===== config.mk =====
export PLATFORM = ihp-sg13g2
export DESIGN_NAME = mc_ctrl
export DESIGN_NICKNAME = d
export VERILOG_FILES = /design/src/rtl/mc_ctrl_pkg.sv /design/src/rtl/mc_ctrl_decode.sv /design/src/rtl/mc_ctrl.sv
export SDC_FILE = /design/constraint.sdc
export NUM_CORES = 1
export LEC_CHECK = 0
export ABC_AREA = 1
export BUFFER_PORTS_ARGS = -buffer_cell sg13g2_buf_2
export CORE_ASPECT_RATIO = 0.9
export CORE_MARGIN = 22
export CORE_UTILIZATION = 50
export DETAILED_ROUTE_END_ITERATION = 7
export PLACE_DENSITY = 0.76
export SLEW_MARGIN = 25
export SYNTH_ARGS = -nofsm -noshare
export SYNTH_HDL_FRONTEND = slang
export SYNTH_SLANG_ARGS = --single-unit

===== constraint.sdc =====
create_clock -name i_clk -period 4.4 [get_ports i_clk]
set_clock_uncertainty 0.1 [all_clocks]
set_input_delay 0.88 -clock i_clk [delete_from_list [all_inputs] [get_ports i_clk]]
set_output_delay 0.88 -clock i_clk [all_outputs]
set_load 0.01 [all_outputs]

===== src/rtl/mc_ctrl_pkg.sv =====
// Shared encodings for the multi-cycle control path: FSM states, opcode/funct
// constants, instruction classes and the select codes seen by the datapath.
package mc_ctrl_pkg;

    typedef enum logic [2:0] {
        S_IF   = 3'd0,
        S_ID   = 3'd1,
        S_EX   = 3'd2,
        S_MEM  = 3'd3,
        S_WB   = 3'd4,
        S_TRAP = 3'd7
    } state_t;

    localparam logic [5:0] OP_RTYPE = 6'b000000;
    localparam logic [5:0] OP_ORI   = 6'b001101;
    localparam logic [5:0] OP_LUI   = 6'b001111;
    localparam logic [5:0] OP_LW    = 6'b100011;
    localparam logic [5:0] OP_SW    = 6'b101011;
    localparam logic [5:0] OP_BEQ   = 6'b000100;
    localparam logic [5:0] OP_J     = 6'b000010;
    localparam logic [5:0] OP_JAL   = 6'b000011;

    localparam logic [5:0] FN_ADDU  = 6'b100001;
    localparam logic [5:0] FN_SUBU  = 6'b100011;
    localparam logic [5:0] FN_JR    = 6'b001000;

    // Jump codes are shared with the next-PC unit and must stay in step with it.
    typedef enum logic [1:0] {
        JMP_NONE = 2'b00,
        JMP_J    = 2'b01,
        JMP_JAL  = 2'b10,
        JMP_JR   = 2'b11
    } jump_t;

    typedef enum logic [2:0] {
        ALU_ADD   = 3'b000,
        ALU_SUB   = 3'b001,
        ALU_OR    = 3'b010,
        ALU_LUI   = 3'b011,
        ALU_PASSA = 3'b100
    } alu_op_t;

    typedef enum logic [1:0] {
        DST_RT = 2'b00,
        DST_RD = 2'b01,
        DST_RA = 2'b10
    } reg_dst_t;

    typedef enum logic [1:0] {
        M2R_ALU = 2'b00,
        M2R_MEM = 2'b01,
        M2R_PC4 = 2'b10
    } mem2reg_t;

    typedef enum logic [3:0] {
        C_ADDU, C_SUBU, C_JR, C_ORI, C_LUI, C_LW, C_SW, C_BEQ, C_J, C_JAL, C_ILLEGAL
    } iclass_t;

endpackage


===== src/rtl/mc_ctrl_decode.sv =====
// Combinational instruction classifier: maps IR opcode/funct onto one class
// and flags anything the core does not implement.
module mc_decode
    import mc_ctrl_pkg::*;
(
    input  logic [5:0] i_opcode,
    input  logic [5:0] i_funct,
    output iclass_t    o_class,
    output logic       o_legal
);

    always_comb begin
        o_class = C_ILLEGAL;
        case (i_opcode)
            OP_RTYPE: begin
                case (i_funct)
                    FN_ADDU: o_class = C_ADDU;
                    FN_SUBU: o_class = C_SUBU;
                    FN_JR:   o_class = C_JR;
                    default: o_class = C_ILLEGAL;
                endcase
            end
            OP_ORI:  o_class = C_ORI;
            OP_LUI:  o_class = C_LUI;
            OP_LW:   o_class = C_LW;
            OP_SW:   o_class = C_SW;
            OP_BEQ:  o_class = C_BEQ;
            OP_J:    o_class = C_J;
            OP_JAL:  o_class = C_JAL;
            default: o_class = C_ILLEGAL;
        endcase
    end

    assign o_legal = (o_class != C_ILLEGAL);

endmodule


===== src/rtl/mc_ctrl.sv =====
// Multi-cycle main control FSM: sequences IF/ID/EX/MEM/WB, handshakes with the
// shared memory port, drives next-PC controls and counts retired instructions.
module mc_ctrl
    import mc_ctrl_pkg::*;
#(
    parameter int CNT_W = 32
) (
    input  logic             i_clk,
    input  logic             i_rst,
    input  logic [5:0]       i_opcode,
    input  logic [5:0]       i_funct,
    input  logic             i_zero,
    input  logic             i_mem_ready,
    output logic             o_mem_req,
    output logic             o_mem_wr,
    output logic             o_ir_wr,
    output logic             o_pc_wr,
    output logic             o_branch,
    output logic [1:0]       o_jump,
    output logic             o_reg_wr,
    output logic [1:0]       o_reg_dst,
    output logic [1:0]       o_mem2reg,
    output logic             o_alu_src,
    output logic             o_ext_op,
    output logic [2:0]       o_alu_op,
    output logic [2:0]       o_state,
    output logic             o_illegal,
    output logic [CNT_W-1:0] o_retired
);

    state_t           r_state;
    state_t           w_next;
    logic             r_illegal;
    logic [CNT_W-1:0] r_retired;
    iclass_t          w_class;
    logic             w_legal;
    // Branch resolution happens in the next-PC unit, so the flag is not needed here.
    logic             w_unused_zero;

    assign w_unused_zero = i_zero;

    mc_decode u_decode (
        .i_opcode (i_opcode),
        .i_funct  (i_funct),
        .o_class  (w_class),
        .o_legal  (w_legal)
    );

    always_ff @(posedge i_clk) begin
        if (i_rst) begin
            r_state   <= S_IF;
            r_illegal <= 1'b0;
            r_retired <= '0;
        end else begin
            r_state <= w_next;
            if (r_state == S_ID && !w_legal)
                r_illegal <= 1'b1;
            if (o_pc_wr)
                r_retired <= r_retired + CNT_W'(1);
        end
    end

    always_comb begin
        w_next = r_state;
        case (r_state)
            S_IF:  w_next = i_mem_ready ? S_ID : S_IF;
            S_ID: begin
                if (!w_legal)
                    w_next = S_TRAP;
                else if (w_class == C_J || w_class == C_JAL)
                    w_next = S_IF;
                else
                    w_next = S_EX;
            end
            S_EX: begin
                case (w_class)
                    C_LW, C_SW:  w_next = S_MEM;
                    C_BEQ, C_JR: w_next = S_IF;
                    default:     w_next = S_WB;
                endcase
            end
            S_MEM: begin
                if (i_mem_ready)
                    w_next = (w_class == C_SW) ? S_IF : S_WB;
            end
            S_WB:   w_next = S_IF;
            S_TRAP: w_next = S_TRAP;
            default: w_next = S_IF;
        endcase
    end

    // Reset masks every output, including the debug state and the counter view.
    always_comb begin
        o_mem_req = 1'b0;
        o_mem_wr  = 1'b0;
        o_ir_wr   = 1'b0;
        o_pc_wr   = 1'b0;
        o_branch  = 1'b0;
        o_jump    = JMP_NONE;
        o_reg_wr  = 1'b0;
        o_reg_dst = DST_RT;
        o_mem2reg = M2R_ALU;
        o_alu_src = 1'b0;
        o_ext_op  = 1'b0;
        o_alu_op  = ALU_ADD;
        o_state   = '0;
        o_illegal = 1'b0;
        o_retired = '0;
        if (!i_rst) begin
            o_state   = r_state;
            o_illegal = r_illegal;
            o_retired = r_retired;
            case (r_state)
                S_IF: begin
                    o_mem_req = 1'b1;
                    o_ir_wr   = i_mem_ready;
                end
                S_ID: begin
                    if (w_class == C_J) begin
                        o_jump  = JMP_J;
                        o_pc_wr = 1'b1;
                    end else if (w_class == C_JAL) begin
                        o_jump    = JMP_JAL;
                        o_pc_wr   = 1'b1;
                        o_reg_wr  = 1'b1;
                        o_reg_dst = DST_RA;
                        o_mem2reg = M2R_PC4;
                    end
                end
                S_EX: begin
                    case (w_class)
                        C_SUBU: o_alu_op = ALU_SUB;
                        C_ORI: begin
                            o_alu_op  = ALU_OR;
                            o_alu_src = 1'b1;
                        end
                        C_LUI: begin
                            o_alu_op  = ALU_LUI;
                            o_alu_src = 1'b1;
                        end
                        C_LW, C_SW: begin
                            o_alu_src = 1'b1;
                            o_ext_op  = 1'b1;
                        end
                        C_BEQ: begin
                            o_alu_op = ALU_SUB;
                            o_ext_op = 1'b1;
                            o_branch = 1'b1;
                            o_pc_wr  = 1'b1;
                        end
                        C_JR: begin
                            o_alu_op = ALU_PASSA;
                            o_jump   = JMP_JR;
                            o_pc_wr  = 1'b1;
                        end
                        default: o_alu_op = ALU_ADD;
                    endcase
                end
                S_MEM: begin
                    o_mem_req = 1'b1;
                    o_alu_src = 1'b1;
                    o_ext_op  = 1'b1;
                    if (i_mem_ready && w_class == C_SW) begin
                        o_mem_wr = 1'b1;
                        o_pc_wr  = 1'b1;
                    end
                end
                S_WB: begin
                    o_reg_wr = 1'b1;
                    o_pc_wr  = 1'b1;
                    if (w_class == C_ADDU || w_class == C_SUBU)
                        o_reg_dst = DST_RD;
                    else if (w_class == C_LW)
                        o_mem2reg = M2R_MEM;
                end
                default: ;
            endcase
        end
    end

endmodule


==> metrics.cfg, run 1 <==
[setup_path]
cp.required_ns = 3.42
crit_type = in -> out
setup.worst_path.start_class = input pin
timing.critical_path.to_type = output pin
worst_ep_arrival_time_ns = 1.91
critPathSlowestCell = sg13g2_buf_1
critPathBufInv = 7
cp_top_family = buffers and inverters
cells_along_the_critical_path = buf_2 -> buf_1 -> buf_1 -> buf_1 -> buf_1 -> buf_1 -> nor2_1 -> buf_2
critical-path-max-stage-delay_ns = 0.20
timing.critical_path.fanout_max = 8
critical-path-top-cell-by-count = sg13g2_buf_1

[sta]
worst-slew-pin-transition_ns = 0.261
period_minus_slack_ns = 2.89
fin_worst_hold_slack_ns = 0.203
finalSetupTns_ns = 0
timing.max_slew.rel_slack = 0.896
setup_viol = 0
layout_worst_path_cycle_share = 0.656
grt_setup_unrepaired = no
layout_setup_ws_ns = 1.51
timing.fmax_mhz = 347
fanout_violations = 0
report.final.slew_viol_count = 0
final-hold-violation-count = 0

[grt]
grt.overflow.total = 0
grt_pass1_vias = 2411
grt_pass1_wl_mm = 14.0
gr-usage-all-layers = 0.0656
grt_max_degree = 9
initial_antenna_violation_count = 0

[drt]
routed-via-count = 2378
remaining_drc_errors = 0
drt_pass1_iterations = 5
post_drt_wl_per_cell_um = 18.6
avgViaCountPerCell = 5.13
wl_final_mm = 8.62
initialDrtViolationCount = 93
ant_nets = 0

[synth]
syn_area_per_cell_um2 = 12.3
synthesis.instances = 347
synthesis.area_um2 = 4270
ys.warnings.count = 1
yosys_register_bits = 36
synthDistinctLibCells = 25
synth_sequential_area_ratio = 0.413

[placement]
place.detailed.hpwl_mm = 7.27
io_buffer_count = 67
gp_congestion = 0.554
dpl_worst_slack_ns = 1.50

[clocking]
clk_latency_ns = 0.22
cts_max_path_buffers = 2
cts_resized = 0
cts_hold_buffers = 0
cts_tree = done
clock_sinks = 36
ctsRootBufferMaster = sg13g2_buf_4
cts-buffers-inserted = 9
cts_htree_levels = 3
clk_pin_slew_ns = 0.04
cts.repair_timing.setup_buffer_count = 0

[floorplanning]
dieArea_um2 = 18600
core_region_area_um2 = 8430
pin_count = 69
nWellTaps = 0
overall_die_height_um = 132
rows = 23
floorplan.initialDensity = 0.506
die_boundary_width_um = 141

[pwr]
powerDensity_nw_per_um2 = 127
power.total_uw = 672
p_leak_nw = 214
maximum_ir_drop_on_the_vdd_rail_mv = 0.877

[final_layout]
net_count_final = 478
final_layout_size_suffix_gt1_frac = 0.209
multiInputGateArea_um2 = 2110
area_growth_pct = 23.9
num-fill-cells = 478
layout.cells.most_common_list = sg13g2_nor2_1, sg13g2_buf_2, sg13g2_inv_1
mostFrequentLayoutCell = sg13g2_nor2_1
insertedDiodeCount = 0
ff_latch_area_um2 = 1760

[worst_hold_path]
min_path_type = reg -> reg

[job]
cap_viol_max_count = 0

[status]
run_status = complete, no violations

-- sequential cells by signal (all words and copies together) (netlist names) --
signal     cells
r_illegal      1
r_retired     32
r_state        3
-- cells by family (layout without fill, tap and decap cells) --
kind of cell | after synthesis | after routing | synth area share
AOI/OAI and AO/OA | 26 | 26 | 0.0561
and+or+nand+nor | 217 | 217 | 0.435
DFF | 36 | 36 | 0.413
xor gates and xnor gates | 1 | 1 | 0.00340
buffers and inverters | 66 | 148 | 0.0910
other | 1 | 36 | 0.00170
-- worst paths after layout --
path         startpoint       endpoint  slack (ns)  cells after the start
max               i_rst   o_retired[8]        1.51                      8
min           r_illegal      r_illegal        0.20                      2
max reg2reg  r_state[1]  r_retired[31]        2.26                     13
min reg2reg   r_illegal      r_illegal        0.20                      2
-- Yosys cell counts, drive strengths merged --
cell type   n  area [um^2]
nand2      42          327
nand3      13          118
nand2b      7         63.5
and2        1         9.07
a21oi      17          154
xnor2       1         14.5
nand4       7         76.2
nor2       89          679
tiehi       1         7.26
a21o        1         12.7
nor2b      16          149
dfrbpq     36         1760
and3        2         25.4
buf         9         72.6
nor3       33          321
o21ai       8         72.6
inv        57          316
nor4        7         87.1
-- report_power, final --
group / internal, mW / switching (mW) / total, mW
Clock: 0.0775 / 0.0742 / 0.152
Sequential: 0.453 / 0.00417 / 0.457
Combinational: 0.0226 / 0.0402 / 0.0629
Total: 0.553 / 0.119 / 0.672
-- metrics by stage --
step | std cells | util | cell area [um^2]
finish | 464 | 0.627 | 5290
global route | 464 | 0.627 | 5290
CTS | 464 | 0.627 | 5290
detailed placement | 451 | 0.609 | 5140
global placement | 451 | 0.609 | 5140
floorplan | 382 | - | 4520
-- per-layer routing --
metal | GRT usage | wire [um]
Metal5 | 0 | 0
Metal4 | 0 | 315
Metal2 | 0.166 | 4540
Metal3 | 0.104 | 3760
-- layout make-up --
type                            instances  share of cell area
Sequential cell                        36               0.333
Clock inverter                          4             0.00412
Multi-Input combinational cell        244               0.399
Timing Repair Buffer                   78               0.130
Tie cell                               36              0.0494
Inverter                               57              0.0597
Clock buffer                            9              0.0247
-- tightest hold or removal path, delay by kind of cell (launching register included) --
| family | cells | cell delay, ns |
|---|---|---|
| AOI/OAI and AO/OA | 1 | 0.06 |
| DFF | 1 | 0.17 |
| buffers and inverters | 1 | 0.04 |
Note: power is estimated with default switching activity, not from simulation.
==> inputs of run 2 (changes only) <==
==> constraint.sdc (replaced) <==
create_clock -name i_clk -period 2.7 [get_ports i_clk]
set_clock_uncertainty 0.1 [all_clocks]
set_input_delay 0.54 -clock i_clk [delete_from_list [all_inputs] [get_ports i_clk]]
set_output_delay 0.54 -clock i_clk [all_outputs]
set_load 0.01 [all_outputs]
==> run 2 against run 1 <==
  * Final cell count up 0.22%
  * Non-clock buffer count up 1
  * Sequential share of layout area about the same
  * Setup slack worse by 1.1 ns
==> metrics.cfg, run 2 (synthesis gave the netlist of run 1 again) <==
[drt]
initialDrtViolationCount = 155
ant_nets = 0
post_drt_wl_per_cell_um = 19.0
remaining_drc_errors = 0
wl_final_mm = 8.83
avgViaCountPerCell = 5.19
drt_pass1_iterations = 4
routed-via-count = 2412

[worst_hold_path]
min_path_type = reg -> reg

[grt]
grt.overflow.total = 0
grt_pass1_wl_mm = 14.1
grt_pass1_vias = 2418
grt_max_degree = 9
initial_antenna_violation_count = 0
gr-usage-all-layers = 0.0663

[final_layout]
net_count_final = 479
largest_register_ffs = 32
final_layout_size_suffix_gt1_frac = 0.209
max_flop_register = r_retired
layout.cells.most_common_list = sg13g2_nor2_1, sg13g2_buf_2, sg13g2_inv_1
insertedDiodeCount = 0
largest_registers = r_retired: 32 flops, r_state: 3 flops, r_illegal: 1 flops
final_cell_count_no_fill = 465
mostFrequentLayoutCell = sg13g2_nor2_1
utilization = 0.628
area_growth_pct = 24.1
design_area_um2 = 5300

[floorplanning]
die_boundary_width_um = 141
nWellTaps = 0
core_region_area_um2 = 8430
pin_count = 69
overall_die_height_um = 132
dieArea_um2 = 18600
floorplan.initialDensity = 0.506
rows = 23

[setup_path]
worst-r2r-setup-slack_ns = 0.59
timing.critical_path.fanout_max = 7
cp.required_ns = 2.69
crit_type = in -> reg
timing.critical_path.to_type = register
worst_ep_arrival_time_ns = 2.31
setup.worst_path.start_class = input pin

[placement]
io_buffer_count = 67
number_of_placed_instances_taps_included = 452
gp_congestion = 0.555
place.detailed.hpwl_mm = 7.32
dpl_worst_slack_ns = 0.162
post_dp_cell_area_um2 = 5140

[sta]
finalSetupTns_ns = 0
fanout_violations = 0
grt_setup_unrepaired = no
worst-slew-pin-transition_ns = 0.253
setup_viol = 0
layout_setup_ws_ns = 0.382
timing.fmax_mhz = 431
layout_worst_path_cycle_share = 0.859
report.final.slew_viol_count = 0
timing.max_slew.rel_slack = 0.899
final-hold-violation-count = 0
period_minus_slack_ns = 2.32

[clocking]
cts_tree = done
cts_hold_buffers = 0
clk_latency_ns = 0.22
ctsRootBufferMaster = sg13g2_buf_4
cts_resized = 0
clock_sinks = 36
cts_max_path_buffers = 2
cts.repair_timing.setup_buffer_count = 0
cts_htree_levels = 3
cts-buffers-inserted = 9
clk_pin_slew_ns = 0.04

[job]
cap_viol_max_count = 0

[status]
run_status = complete, no violations

[pwr]
maximum_ir_drop_on_the_vdd_rail_mv = 1.57
powerDensity_nw_per_um2 = 207
p_leak_nw = 211

run 2: cell count changes in the layout (fill, tap and decap cells not counted), sizes merged:
cell  change
buf       +1
run 2: worst paths after layout:
kind | startpoint | end | cells after the start
worst max-delay path | i_rst | r_retired[30] | 14
worst min-delay path | r_retired[26] | r_retired[26] | 2
worst max register to register | r_retired[6] | r_retired[30] | 12
worst min register to register | r_retired[26] | r_retired[26] | 2
run 2: where the power goes:
group,internal [mW],switching [mW],total (mW)
clock,0.126,0.121,0.248
combinational,0.0373,0.0663,0.104
sequential,0.738,0.00680,0.745
run 2: routing by layer:
layer	track usage	vias to the layer above	wire length (um)	share of wire
Metal1	-	1318	-	-
Metal2	0.174	1040	4690	0.53
Metal3	0.0994	54	3770	0.43
Metal4	0.000748	0	372	0.042
Metal5	0	-	0	0
run 2: per-stage QoR:
step	hold WS, ns	power (mW)
after floorplan	0.174	0.817
after global placement	0.189	0.854
after detailed placement	0.195	0.856
after CTS	0.206	1.10
after global routing	0.226	1.14
final	0.207	1.10
run 2: worst max-delay path, cell delays in order:
cell	delay, ns
sg13g2_buf_2	0.09
sg13g2_inv_1	0.13
sg13g2_nand3_1	0.19
sg13g2_nor3_2	0.17
sg13g2_nor2b_2	0.07
sg13g2_nand2_2	0.09
sg13g2_nand4_1	0.16
sg13g2_nor3_2	0.16
sg13g2_nand4_1	0.26
sg13g2_nor3_2	0.19
sg13g2_nand2_2	0.09
sg13g2_inv_1	0.06
sg13g2_nor2_1	0.04
sg13g2_nor3_1	0.08
run 2: final cells by class:
type                    count  area (um^2)
multi-input cells         244         2110
flip-flops and latches     36         1760
clock buffers               9          131
fillers                   495         3130
tie cells                  36          261
clock inverters             4         21.8
repair buffers             79          695
inverters                  57          316
